===== config.mk =====
export PLATFORM = ihp-sg13g2
export DESIGN_NAME = fdma_wr_arb_mc
export DESIGN_NICKNAME = d
export VERILOG_FILES = /design/src/rtl/fdma_wr_arb_mc.sv
export SDC_FILE = /design/constraint.sdc
export NUM_CORES = 1
export LEC_CHECK = 0
export BUFFER_PORTS_ARGS = -buffer_cell sg13g2_buf_4
export CORE_MARGIN = 24
export CORE_UTILIZATION = 33
export DETAILED_ROUTE_END_ITERATION = 10
export PLACE_DENSITY = 0.79
export RECOVER_POWER = 25
export SYNTH_ARGS = -nofsm -noshare
export SYNTH_HDL_FRONTEND = slang
export SYNTH_SLANG_ARGS = --single-unit
export TNS_END_PERCENT = 1

===== constraint.sdc =====
create_clock -name ui_clk -period 1.15 [get_ports ui_clk]
set_input_delay 0.23 -clock ui_clk [delete_from_list [all_inputs] [get_ports ui_clk]]
set_output_delay 0.23 -clock ui_clk [all_outputs]
set_load 0.03 [all_outputs]

===== src/rtl/fdma_wr_arb_mc.sv =====
// Round-robin arbiter that drains CH_NUM source FIFOs onto one FDMA write port in whole
// bursts, walking each channel through a ring of DDR frame buffers with per-buffer interrupts.
module fdma_wr_arb_mc #(
  parameter logic [31:0] ADDR_OFFSET    = 32'd0,
  parameter int unsigned CH_NUM         = 2,
  parameter int unsigned AXI_DATA_WIDTH = 128,
  parameter int unsigned AXI_BURST_LEN  = 8,
  parameter int unsigned FDMA_BUF_SIZE  = 3,
  parameter int unsigned BUF_BYTES      = 4096,
  parameter int unsigned CNT_W          = 11
) (
  input  logic                         ui_clk,
  input  logic                         ui_rstn,
  input  logic [CH_NUM-1:0]            ch_en,
  input  logic [CH_NUM*CNT_W-1:0]      ch_rcnt,
  input  logic [CH_NUM*AXI_DATA_WIDTH-1:0] ch_data,
  output logic [CH_NUM-1:0]            ch_rden,
  output logic                         pkg_wr_areq,
  input  logic                         pkg_wr_en,
  input  logic                         pkg_wr_last,
  output logic [31:0]                  pkg_wr_addr,
  output logic [AXI_DATA_WIDTH-1:0]    pkg_wr_data,
  output logic [31:0]                  pkg_wr_size,
  output logic [CH_NUM-1:0]            irq_req,
  output logic [CH_NUM*4-1:0]          irq_buf,
  output logic                         busy
);

  localparam int unsigned BurstBytes   = AXI_BURST_LEN * AXI_DATA_WIDTH / 8;
  localparam int unsigned BurstsPerBuf = BUF_BYTES / BurstBytes;
  localparam int unsigned GW = (CH_NUM > 1) ? $clog2(CH_NUM) : 1;
  localparam int unsigned BW = (BurstsPerBuf > 1) ? $clog2(BurstsPerBuf) : 1;

  typedef enum logic [1:0] {StIdle, StArb, StReq, StXfer} state_e;

  state_e              state_q, state_d;
  logic [GW-1:0]       grant_q, grant_d;
  logic [BW-1:0]       bcnt_q [CH_NUM];
  logic [BW-1:0]       bcnt_d [CH_NUM];
  logic [3:0]          bidx_q [CH_NUM];
  logic [3:0]          bidx_d [CH_NUM];
  logic [31:0]         addr_q, addr_d;
  logic [CH_NUM-1:0]   irq_req_q, irq_req_d;
  logic [CH_NUM*4-1:0] irq_buf_q, irq_buf_d;

  logic [CH_NUM-1:0]   elig;
  logic                found;
  logic [GW-1:0]       pick, cand;
  logic [BW-1:0]       pick_bcnt;
  logic [3:0]          pick_bidx;
  logic                xfer_done;

  always_comb begin
    for (int i = 0; i < CH_NUM; i++) begin
      elig[i] = ch_en[i] && (ch_rcnt[i*CNT_W +: CNT_W] >= CNT_W'(AXI_BURST_LEN));
    end
  end

  // Search starts one past the previous grant so every channel gets a turn.
  always_comb begin
    found = 1'b0;
    pick  = grant_q;
    cand  = grant_q;
    for (int unsigned k = 1; k <= CH_NUM; k++) begin
      cand = GW'((32'(grant_q) + k) % CH_NUM);
      if (!found && elig[cand]) begin
        found = 1'b1;
        pick  = cand;
      end
    end
  end

  always_comb begin
    pick_bcnt = '0;
    pick_bidx = '0;
    for (int i = 0; i < CH_NUM; i++) begin
      if (pick == GW'(i)) begin
        pick_bcnt = bcnt_q[i];
        pick_bidx = bidx_q[i];
      end
    end
  end

  assign xfer_done = (state_q == StXfer) && pkg_wr_last;

  always_comb begin
    state_d = state_q;
    grant_d = grant_q;
    addr_d  = addr_q;
    unique case (state_q)
      StIdle: state_d = StArb;
      StArb: begin
        if (found) begin
          grant_d = pick;
          addr_d  = ADDR_OFFSET + 32'(pick) * 32'(FDMA_BUF_SIZE * BUF_BYTES)
                  + 32'(pick_bidx) * 32'(BUF_BYTES) + 32'(pick_bcnt) * 32'(BurstBytes);
          state_d = StReq;
        end
      end
      StReq:  state_d = StXfer;
      StXfer: if (pkg_wr_last) state_d = StArb;
      default: state_d = StIdle;
    endcase
  end

  // A channel with a committed burst keeps its counters until that burst retires.
  always_comb begin
    irq_req_d = '0;
    irq_buf_d = irq_buf_q;
    for (int i = 0; i < CH_NUM; i++) begin
      bcnt_d[i] = bcnt_q[i];
      bidx_d[i] = bidx_q[i];
      if (!ch_en[i] && !((state_q == StReq || state_q == StXfer) && grant_q == GW'(i))) begin
        bcnt_d[i] = '0;
        bidx_d[i] = '0;
      end
      if (xfer_done && grant_q == GW'(i)) begin
        if (bcnt_q[i] < BW'(BurstsPerBuf - 1)) begin
          bcnt_d[i] = bcnt_q[i] + 1'b1;
        end else begin
          bcnt_d[i]          = '0;
          irq_buf_d[i*4 +: 4] = bidx_q[i];
          irq_req_d[i]       = 1'b1;
          bidx_d[i]          = (bidx_q[i] == 4'(FDMA_BUF_SIZE - 1)) ? 4'd0 : bidx_q[i] + 4'd1;
        end
      end
    end
  end

  always_ff @(posedge ui_clk or negedge ui_rstn) begin
    if (!ui_rstn) begin
      state_q   <= StIdle;
      grant_q   <= GW'(CH_NUM - 1);
      addr_q    <= '0;
      irq_req_q <= '0;
      irq_buf_q <= '0;
      for (int i = 0; i < CH_NUM; i++) begin
        bcnt_q[i] <= '0;
        bidx_q[i] <= '0;
      end
    end else begin
      state_q   <= state_d;
      grant_q   <= grant_d;
      addr_q    <= addr_d;
      irq_req_q <= irq_req_d;
      irq_buf_q <= irq_buf_d;
      for (int i = 0; i < CH_NUM; i++) begin
        bcnt_q[i] <= bcnt_d[i];
        bidx_q[i] <= bidx_d[i];
      end
    end
  end

  always_comb begin
    ch_rden     = '0;
    pkg_wr_data = '0;
    for (int i = 0; i < CH_NUM; i++) begin
      if (state_q == StXfer && grant_q == GW'(i)) begin
        ch_rden[i]  = pkg_wr_en;
        pkg_wr_data = ch_data[i*AXI_DATA_WIDTH +: AXI_DATA_WIDTH];
      end
    end
  end

  assign pkg_wr_areq = (state_q == StReq);
  assign pkg_wr_addr = addr_q;
  assign pkg_wr_size = 32'(AXI_BURST_LEN);
  assign irq_req     = irq_req_q;
  assign irq_buf     = irq_buf_q;
  assign busy        = (state_q != StIdle);

endmodule


# Yosys cells after proc, flatten, opt, wreduce, memory -nomap -nowiden
# Cells that the tools add are included.
[word_totals]
regBits = 63
latchBits = 0
ram_bits = 0
mem_bits_ro = 0
inputBits = 284
output_inout_bits = 206
wordCells = 96
memories = 0
[classes]
addsub = 8
mul = 1
div_mod_pow = 0
n_lt_le_gt_ge = 6
eq_ne = 7
shift = 0
mux = 35
bitwise_logic = 3
reduce_logical = 26
[op_table]
columns = ["operator", "n"]
rows = [
  ["2-to-1 mux 128 bit", 2],
  ["2-to-1 mux 4 bit", 9],
  ["2-to-1 mux 5 bit", 7],
  ["greater-or-equal comparator 11 x 4 -> 1 bit (second input constant)", 2],
  ["adder 17 x 12 -> 18 bit", 1],
  ["adder 15 x 16 -> 17 bit", 1],
  ["2-to-1 mux 1 bit", 14],
  ["logical AND 1 bit", 12],
  ["adder 5 x 1 -> 5 bit (second input constant)", 2],
  ["< comparator 5 bit (second input constant)", 2],
  ["adder 4 x 1 -> 4 bit (second input constant)", 2],
  ["== test 4 x 2 -> 1 bit (second input constant)", 2],
  ["one-hot mux 2 bit (4 select lines)", 1],
  ["AND reduction 2 bit", 4],
  ["nonzero test 2 bit", 3],
  ["zero test 1 bit", 5],
  ["== test 2 bit (second input constant)", 2],
  ["< comparator 1 x 2 -> 1 bit (second input constant)", 2],
  ["2-to-1 mux 2 bit", 2],
  ["!= test 2 bit (second input constant)", 2],
  ["multiplier 1 x 2 -> 3 bit (second input constant)", 1],
  ["NOT 1 bit", 3],
  ["adder 1 bit (second input constant)", 2],
  ["== test 2 x 1 -> 1 bit (second input constant)", 1],
  ["other kinds (2)", 2],
]

# Longest topological paths before layout
# Gate-level depths: netlist of run 1.
[depth]
word_depth = 11
mapped_depth = 9
depth_no_buf = 6

# Worst setup path after synthesis of run 1
# Ideal clock, no wire load.
[synth_path]
path_kind = "register -> output"
startpoint = "register state_q[1]"
endpoint = "output port pkg_wr_data[118]"
arrival_time_ns = 0.963
required_ns = 0.920
setup_slack_ns = -0.043
path_stages_with_launch = 9
path_buffers = 4
path_cell_list = "dfrbpq_1 buf_8 nor2b_2 and2_1 buf_1 buf_4 buf_2 a22oi_1 inv_1"
[synth_between]
elab_chain_len = 4
elab_cells_between_ends = 5
cone_classes = "eq/ne: 1; mux: 2; reduce/logical: 2"
[synth_rtl]
columns = ["element", "line", "rtl"]
rows = [
  ["from (decl)", "36", "state_e state_q, state_d;"],
  ["from (signal assigned)", "132", "state_q <= StIdle;"],
  ["from (signal assigned)", "142", "state_q <= state_d;"],
  ["== test 2 bit (*)", "158", "if (state_q == StXfer && grant_q == GW'(i)) begin"],
  ["logical AND 1 bit", "158", ""],
  ["2-to-1 mux 128 bit", "158", ""],
  ["2-to-1 mux 128 bit (*)", "158", ""],
  ["to (decl)", "22", "output logic [AXI_DATA_WIDTH-1:0] pkg_wr_data,"],
]
# Mark *: on every way between the ends. The rest lies on a longest branch, timed or not.

# Worst setup path in the final report of run 1
[layout_path]
startpoint = "register state_q[1]"
endpoint = "output port pkg_wr_data[77]"
# The elaborated chain is that of the path after synthesis.

==> reports/metrics.csv, run 1 <==
stage,metric,value,unit
run_status,status,finished with violations,
run_status,violated checks,setup timing,
route,final WL,45.3,mm
power_and_ir_drop,Design Power,16.1,mW
die,DIE HEIGHT,190,um
worst_setup_path,WP data required,0.92,ns
synthesis,post-synthesis sequential area ratio,30.2,%
worst_setup_path,"CP delay by family, top",buffers and inverters,
worst_setup_path,Critical Path Sink,pkg_wr_data[77],
power_and_ir_drop,Seq pwr share,14.0,%
synthesis,main flop type after synthesis,dfrbpq_1,
worst_setup_path,FF-to-FF path depth,12,
worst_setup_path,CP bufs+invs,5,
worst_setup_path,CP Capture Type,output pin,
place,pre-CTS WS,-0.176,ns
flow_run,Max-Cap Viols,0,
route,first-pass iteration count of the detailed router,5,
synthesis,count of cell types in the netlist,33,
die,die area,36100,um2
worst_hold_path,hold path depth,2,
power_and_ir_drop,Switching Share,40.7,%
cts,CTS Hold Buffers Added,0,
sta,min Tclk post-route,1.39,ns
sta,Slew Limit Headroom,91.4,%
cts,clock tree sinks,41,
sta,setup ws final,-0.242,ns
place,PortBufs,429,
worst_setup_path,r2r startpoint,state_q[1]$_DFFE_PN0P_,
cts,CTS max path bufs,2,
layout,Final Instance Count excl. Fillers,1059,
sta,Final Slew Violations,0,
worst_setup_path,"Slowest-stage cell, CP",dfrbpq_2,
worst_setup_path,CP Depth,8,
global_route,total congestion overflow,0,
global_route,vias in the first global route,6143,
sta,worst clock skew,0.00299,ns
cts,Clock Latency Late Sink,0.17,ns
power_and_ir_drop,Pleak,480,nW
worst_setup_path,most frequent CP cell,buf_8,
layout,nets,1338,
worst_setup_path,crit path max fanout,8,
worst_setup_path,crit path from,state_q[1]$_DFFE_PN0P_,
route,post-route ant nets,0,
synthesis,Synth area leaders,"dfrbpq_1, a22oi_1, inv_1, buf_1, mux2_1",
worst_setup_path,R2R Setup Slk,-0.14,ns
worst_setup_path,Crit path largest cell delay,0.19,ns
global_route,largest net degree at the start of global routing,9,
global_route,GRT Total Usage,15.4,%
place,gpl congestion,0.771,
route,drt drc,0,
route,vias post-DR,6190,
synthesis,cell taking the most area after synthesis,dfrbpq_1,
worst_setup_path,WS Path Type,flop to output pin,
route,top routing layer in use,Metal5,
worst_hold_path,worst min path class,flop to flop,
die,Starting Density,34.5,%
sta,share of the clock period used by the worst path after layout,121,%
die,num tapcells,0,
sta,RSZ-0062 raised after global routing,yes,
route,Vias/cell,5.85,
sta,Slew @ Worst Pin,0.215,ns
synthesis,post-synthesis cell count,557,
power_and_ir_drop,PwrDens,1030,nW/um2
route,Metal2 wire length,21.3,mm
synthesis,Mean Syn Cell Area,11.9,um2
cts,Root Driver,buf_8,
sta,f_max,719,MHz
power_and_ir_drop,combinational fraction of design power,80.1,%
route,WL per Instance,42.8,um
synthesis,warnings from Yosys,1,
power_and_ir_drop,maximum VDD drop,24.6,mV
global_route,global-route wire length before repair,57.5,mm
cts,CTS buffer count,9,
place,DP Cell Count,1036,
synthesis,area fraction of the dominant cell type after synthesis,30.2,%
layout,diode count,0,
power_and_ir_drop,Psw,6.54,mW
worst_setup_path,startpoint type of the worst setup path,flop,
layout,"most common cell after layout, fill and taps aside",buf_4,
layout,Layout area overhead,134,%
worst_setup_path,CP arrival,1.16,ns
die,die extent in x,190,um
die,Rows,36,
cts,CTS H-Tree Depth,3,
synthesis,#FFs+latches synth,41,
layout,most frequent cells in the layout,"buf_4, buf_8, a22oi_1",
route,Metal3 routed WL,19.7,mm
route,Metal4 Routed Length,3.91,mm
worst_setup_path,worst r2r dst,bidx_q[3]$_DFF_PN0_,
cts,"CTS clk-pin slew, worst paths",0.03,ns
sta,max-fanout violation count,0,
route,First DRT Iteration DRCs,622,
cts,CTS tree,done,
layout,Filler cells,678,
worst_setup_path,worst-path cell chain,nor2b_2 -> and2_1 -> buf_8 -> buf_8 -> buf_1 -> a22oi_1 -> inv_1 -> buf_4,
die,# IOs,490,
sta,final setup fails,138,
power_and_ir_drop,Clock Power Share,6.0,%
power_and_ir_drop,internal power,9.53,mW
global_route,initial antenna violation count,0,
place,HPWL Detailed,37.3,mm
synthesis,Mapped Area,6650,um2
sta,Hold Fails Final Rpt,0,
layout,fraction of layout cells with a size suffix above 1,51.0,%
die,core area,19300,um2
[synthesized netlist by cell type (3+ instances only)]
master,n
and2_1,8
buf_2,27
mux2_1,20
a22oi_1,130
nand2_1,18
a21oi_1,8
dfrbpq_1,41
nor4_2,4
inv_1,140
nand3_1,8
a21o_1,4
buf_1,63
nand4_1,3
and4_1,3
buf_8,4
buf_4,5
nand3b_1,3
o21ai_1,35
nor2_1,16
[metrics by stage]
step	hold slack (ns)	utilization, %	TNS [ns]	cell area, um2
floorplan	0.282	-	-4.02	7040
global placement	0.278	70.5	-0.520	13600
detailed placement	0.281	70.6	-3.08	13600
CTS	0.289	79.6	-18.32	15300
global route	0.309	80.6	-31.16	15500
finish	0.289	80.6	-19.05	15500
[worst min path at each step]
stage | startpoint | end | slack (ns)
CTS | irq_buf[2]$_DFFE_PN0P_ | irq_buf[2]$_DFFE_PN0P_ | 0.29
global route | pkg_wr_addr[12]$_DFFE_PN0P_ | pkg_wr_addr[12]$_DFFE_PN0P_ | 0.31
global placement | irq_buf[2]$_DFFE_PN0P_ | irq_buf[2]$_DFFE_PN0P_ | 0.28
finish | pkg_wr_addr[11]$_DFFE_PN0P_ | pkg_wr_addr[11]$_DFFE_PN0P_ | 0.29
detailed placement | irq_buf[2]$_DFFE_PN0P_ | irq_buf[2]$_DFFE_PN0P_ | 0.28
floorplan | bcnt_q[8]$_DFFE_PN0P_ | bcnt_q[8]$_DFFE_PN0P_ | 0.28
[logic make-up (layout without fill, tap and decap cells)]
family | after synthesis | after routing | share of synthesized area [%]
other | 2 | 54 | 0.219
buffers and inverters | 241 | 691 | 25.0
AND/OR/NAND/NOR | 72 | 72 | 10.4
multiplexers | 20 | 20 | 5.46
flip-flops | 41 | 41 | 30.2
XOR/XNOR | 3 | 3 | 0.656
AO/OA/AOI/OAI | 178 | 178 | 28.1
[layer usage]
metal   vias up  GRT usage (%)
Metal4       28           2.05
Metal5        -          0.563
Metal2     2967           36.4
Metal3      402           24.2
Metal1     2793              -
[timing repair]
| action | in CTS | in global routing |
|---|---|---|
| resized for setup | 151 | 38 |
| pin swaps | 72 | 22 |
| setup endpoints to repair | 135 | 146 |
| setup buffers | 6 | 1 |
| hold endpoints to repair | 0 | 0 |
[worst reg2reg max path: stages (launching register included)]
cell and delay, ns:
dfrbpq_2 0.19, nor2b_2 0.11, buf_1 0.07, buf_1 0.06, buf_1 0.06, buf_1 0.06
buf_2 0.08, nand4_1 0.09, buf_2 0.12, inv_4 0.05, nand4_1 0.15, nand3b_1 0.08
o21ai_1 0.04
[power groups by stage]
| stage | Clock (mW) | Combinational, mW | Sequential [mW] |
|---|---|---|---|
| after CTS | 0.978 | 12.2 | 2.25 |
| after detailed placement | 0 | 9.61 | 2.26 |
| final | 0.963 | 12.9 | 2.24 |
| after global placement | 0 | 9.50 | 2.25 |
| after global routing | 1.04 | 13.3 | 2.26 |
| after floorplan | 0 | 4.62 | 2.32 |
[state kept, by name, indices dropped and copies added (netlist names)]
register	cells
irq_req	2
state_q	2
irq_buf	8
bidx_q	8
bcnt_q	10
grant_q	1
pkg_wr_addr	10
[area by class of cell]
class	count	area (um2)	area share (%)
Tie cell	54	392	2.52
Timing Repair Buffer	533	9060	58.3
Clock buffer	9	212	1.37
Clock inverter	7	38.1	0.245
Sequential cell	41	2010	13.0
Inverter	142	838	5.40
Multi-Input combinational cell	273	2980	19.2
(Power assumes the default switching activity.)
==> run 2, diff against run 1 <==
Settings changed: ABC_AREA set to 0, CORE_UTILIZATION 33 to 37, PLACE_DENSITY 0.79 to 0.83.
Clock period 1.15 ns to 1.5 ns, I/O delays scaled along.
==> reports/metrics.csv, run 2 (synthesis results as in run 1) <==
stage,metric,value,unit
run_status,status,finished with violations,
run_status,violated checks,setup timing,
sta,min Tclk post-route,1.59,ns
die,num tapcells,0,
sta,setup ws final,-0.0898,ns
cts,"CTS clk-pin slew, worst paths",0.05,ns
sta,Slew Limit Headroom,87.5,%
die,die area,33100,um2
power_and_ir_drop,PwrDens,781,nW/um2
route,First DRT Iteration DRCs,656,
global_route,global-route wire length before repair,56.9,mm
sta,share of the clock period used by the worst path after layout,106,%
die,DIE HEIGHT,182,um
layout,fraction of layout cells with a size suffix above 1,49.7,%
worst_setup_path,FF-to-FF path depth,8,
power_and_ir_drop,Pleak,389,nW
worst_setup_path,CP arrival,1.29,ns
layout,"most common cell after layout, fill and taps aside",buf_4,
global_route,GRT Metal4 Usage,2.75,%
global_route,vias in the first global route,5940,
global_route,GRT Total Usage,16.7,%
sta,Final Slew Violations,0,
cts,clock tree sinks,41,
place,PortBufs,429,
power_and_ir_drop,Seq pwr share,15.1,%
global_route,total congestion overflow,0,
global_route,grt peak-use layer,Metal2,
sta,RSZ-0062 raised after global routing,yes,
route,WL per Instance,46.3,um
worst_setup_path,WP data required,1.20,ns
layout,fin util,85.4,%
die,Rows,34,
cts,CTS Hold Buffers Added,0,
cts,Root Driver,buf_4,
layout,Filler cells,518,
sta,Setup TNS,-1.47,ns
power_and_ir_drop,combinational fraction of design power,80.7,%
worst_hold_path,worst min path class,flop to flop,
die,die extent in x,182,um
route,post-route ant nets,0,
sta,Slew @ Worst Pin,0.312,ns
layout,most frequent cells in the layout,"buf_4, inv_1, buf_8",
worst_setup_path,startpoint type of the worst setup path,flop,
worst_setup_path,crit path max fanout,8,
worst_hold_path,hold path depth,2,
sta,final setup fails,54,
die,Starting Density,38.6,%
global_route,Metal3 usage,25.8,%
flow_run,Max-Cap Viols,0,
route,drt drc,0,
cts,CTS buffer count,9,
cts,CTS max path bufs,2,
worst_setup_path,WS Path Type,flop to output pin,
cts,CTS H-Tree Depth,3,
place,gpl congestion,0.792,
route,Vias/cell,6.22,
route,vias post-DR,6438,
sta,max-fanout violation count,0,
die,# IOs,490,
place,DP Cell Count,1009,
power_and_ir_drop,internal power,6.48,mW
power_and_ir_drop,Psw,5.00,mW
die,core area,17200,um2
sta,worst clock skew,0.00666,ns
global_route,initial antenna violation count,0,
power_and_ir_drop,Switching Share,43.6,%
layout,diode count,0,
route,first-pass iteration count of the detailed router,4,
place,HPWL Detailed,38.1,mm
sta,f_max,629,MHz
cts,CTS tree,done,
cts,Clock Latency Late Sink,0.23,ns
layout,Final Instance Count excl. Fillers,1035,
worst_setup_path,CP Capture Type,output pin,
global_route,largest net degree at the start of global routing,9,
layout,nets,1314,
power_and_ir_drop,Clock Power Share,4.2,%
worst_setup_path,R2R Setup Slk,0.21,ns
sta,Hold Fails Final Rpt,0,
layout,Layout area overhead,121,%
route,final WL,47.9,mm
power_and_ir_drop,maximum VDD drop,16.2,mV
global_route,Metal2 GRT Util,39.5,%
-- run 2: cell count changes in the layout (fill, tap and decap cells not counted), sizes merged --
| cell | previous run | this run |
|---|---|---|
| buf | 542 | 518 |
-- run 2: power groups by stage --
stage	sequential (mW)	combinational, mW	clock [mW]
after global routing	1.75	9.51	0.534
after CTS	1.73	7.73	0.493
final	1.73	9.26	0.486
after floorplan	1.78	3.53	0
after detailed placement	1.75	7.11	0
after global placement	1.74	6.97	0
-- run 2: what timing repair did --
action	CTS	global route
setup buffers	6	4
gates resized for setup	60	98
pin swaps	7	57
endpoints found under the setup margin	130	124
cloned	0	0
-- run 2: final timing paths --
check / end / from
worst max-delay path: pkg_wr_data[114] / state_q[1]$_DFFE_PN0P_
worst min-delay path: pkg_wr_addr[14]$_DFFE_PN0P_ / pkg_wr_addr[14]$_DFFE_PN0P_
worst max register to register: bidx_q[7]$_DFF_PN0_ / state_q[0]$_DFFE_PN0P_
worst min register to register: pkg_wr_addr[14]$_DFFE_PN0P_ / pkg_wr_addr[14]$_DFFE_PN0P_
max in group asynchronous: bcnt_q[9]$_DFFE_PN0P_ / ui_rstn
min in group asynchronous: bidx_q[7]$_DFF_PN0_ / ui_rstn
-- run 2: critical path, cell delays in order, from the launching register on --
cell and delay (ns):
dfrbpq_2 0.20, nor2b_2 0.11, and2_2 0.21, buf_8 0.14, buf_2 0.10, a22oi_1 0.10, inv_1 0.09, buf_8 0.10
-- run 2: final cells by class --
cell class                 count  area (um2)  area share, %
clock inverter                 7        38.1          0.259
inverter                     142         811           5.52
multi-input combinational    273        2970           20.2
clock buffer                   9         131          0.889
sequential                    41        2010           13.7
tie                           54         392           2.67
timing repair buffer         509        8350           56.8
-- run 2: layer usage --
metal,wire length [um],vias up
Metal2,22200,3158
Metal5,442,-
Metal3,20300,502
Metal4,5010,32
Metal1,-,2746
-- run 2: stage by stage --
stage | area [um2] | hold WS [ns] | setup slack (ns) | total power [mW]
3_5_place_dp | 13300 | 0.278 | 0.0219 | 8.86
6_report | 14700 | 0.291 | -0.0898 | 11.5
5_1_grt | 14700 | 0.318 | -0.160 | 11.8
2_1_floorplan | 7030 | 0.282 | 0.237 | 5.31
4_1_cts | 13900 | 0.290 | -0.0207 | 9.96
3_3_place_gp | 13200 | 0.277 | 0.0828 | 8.71
==> run 3, diff against run 2 <==
Settings changed: SKIP_CTS_REPAIR_TIMING set to 1.
==> reports/metrics.csv, run 3 (synthesis results as in run 1) <==
stage,metric,value,unit
run_status,status,finished with violations,
run_status,violated checks,setup timing,
flow_run,Max-Cap Viols,0,
sta,worst clock skew,0.00593,ns
worst_setup_path,CP Capture Type,output pin,
global_route,global-route wire length before repair,54.9,mm
place,PortBufs,429,
die,Starting Density,38.6,%
route,WL per Instance,40.3,um
sta,share of the clock period used by the worst path after layout,102,%
global_route,initial antenna violation count,0,
layout,Filler cells,673,
cts,CTS max path bufs,2,
route,final WL,41.7,mm
power_and_ir_drop,PwrDens,718,nW/um2
sta,RSZ-0062 raised after global routing,yes,
global_route,vias in the first global route,5762,
die,# IOs,490,
die,num tapcells,0,
sta,Final Slew Violations,0,
worst_hold_path,hold path depth,2,
layout,fraction of layout cells with a size suffix above 1,48.4,%
place,placed cell area,13300,um2
global_route,total congestion overflow,0,
worst_setup_path,crit path max fanout,8,
cts,"CTS clk-pin slew, worst paths",0.04,ns
sta,final setup fails,11,
die,Rows,34,
place,DP Cell Count,1009,
worst_setup_path,CP arrival,1.22,ns
sta,f_max,656,MHz
cts,clock tree sinks,41,
worst_setup_path,worst r2r dst,bidx_q[7]$_DFF_PN0_,
route,post-route ant nets,0,
layout,sequential cell area,2010,um2
cts,Root Driver,buf_4,
die,DIE HEIGHT,182,um
place,gpl congestion,0.792,
layout,Layout area overhead,107,%
sta,min Tclk post-route,1.52,ns
layout,multi-input combinational cell area,2970,um2
worst_setup_path,WS Path Type,flop to output pin,
sta,Slew @ Worst Pin,0.313,ns
route,Vias/cell,5.59,
sta,Slew Limit Headroom,87.5,%
layout,most frequent cells in the layout,"buf_4, inv_1, a22oi_1",
layout,"Design Area, Final",13800,um2
power_and_ir_drop,Pleak,389,nW
route,vias post-DR,5787,
global_route,GRT Total Usage,16.1,%
worst_setup_path,FF-to-FF path depth,8,
place,HPWL Detailed,38.1,mm
route,First DRT Iteration DRCs,410,
layout,nets,1314,
worst_setup_path,R2R Setup Slk,0.20,ns
cts,CTS tree,done,
die,core area,17200,um2
worst_setup_path,startpoint type of the worst setup path,flop,
sta,setup ws final,-0.0243,ns
cts,CTS buffer count,9,
worst_hold_path,hold wc startpoint,pkg_wr_addr[14]$_DFFE_PN0P_,
worst_hold_path,worst min path class,flop to flop,
cts,Clock Latency Late Sink,0.23,ns
die,die extent in x,182,um
cts,CTS H-Tree Depth,3,
layout,"most common cell after layout, fill and taps aside",buf_4,
sta,Hold Fails Final Rpt,0,
worst_setup_path,WP data required,1.20,ns
die,die area,33100,um2
layout,Final Instance Count excl. Fillers,1035,
worst_hold_path,hold endpoint,pkg_wr_addr[14]$_DFFE_PN0P_,
place,pre-CTS WS,0.0219,ns
route,drt drc,0,
layout,diode count,0,
route,first-pass iteration count of the detailed router,5,
global_route,largest net degree at the start of global routing,9,
power_and_ir_drop,maximum VDD drop,17.7,mV
worst_setup_path,r2r startpoint,state_q[1]$_DFFE_PN0P_,
sta,max-fanout violation count,0,
-- run 3: stage by stage --
stage | total power, mW | hold WS [ns] | TNS, ns | util (%)
after CTS | 9.36 | 0.290 | -18.78 | 78.0
after global placement | 8.71 | 0.277 | 0 | 76.9
after detailed placement | 8.86 | 0.278 | 0 | 77.0
after global routing | 10.3 | 0.318 | -8.45 | 80.0
after floorplan | 5.31 | 0.282 | 0 | -
final | 9.88 | 0.290 | -0.0771 | 80.0
-- run 3: worst max path at each step --
stage                        to  slack (ns)                   start  cells past startpoint
3_5_place_dp   pkg_wr_data[105]        0.02     grant_q$_DFFE_PN1P_                      7
5_1_grt        pkg_wr_data[100]       -0.10  state_q[1]$_DFFE_PN0P_                      7
2_1_floorplan  pkg_wr_data[118]        0.24  state_q[1]$_DFFE_PN0P_                      8
4_1_cts        pkg_wr_data[105]       -0.23     grant_q$_DFFE_PN1P_                      7
3_3_place_gp    pkg_wr_data[57]        0.08  state_q[1]$_DFFE_PN0P_                      7
6_report        pkg_wr_data[70]       -0.02     grant_q$_DFFE_PN1P_                      7
-- run 3: final cells by class --
type	instances	area share, %
tie	54	2.85
inverter	142	5.79
sequential	41	14.6
multi-input combinational	273	21.5
clock inverter	7	0.277
clock buffer	9	0.949
timing repair buffer	509	54.0
-- run 3: power by group --
| part | internal, mW | switching [mW] |
|---|---|---|
| logic | 3.51 | 4.15 |
| clock network | 0.234 | 0.248 |
| registers | 1.66 | 0.0731 |
| total | 5.41 | 4.47 |
-- run 3: layer usage --
layer   wire length (um)  global-route usage, %
Metal5               235                  0.221
Metal4              2670                   2.12
Metal3             18800                   25.5
Metal2             20000                   38.0
-- run 3: worst max-delay path: stages (launching register included) --
cell	delay (ns)
dfrbpq_2	0.21
and3_2	0.22
buf_8	0.11
buf_8	0.08
buf_2	0.10
a22oi_1	0.11
inv_1	0.07
buf_8	0.09
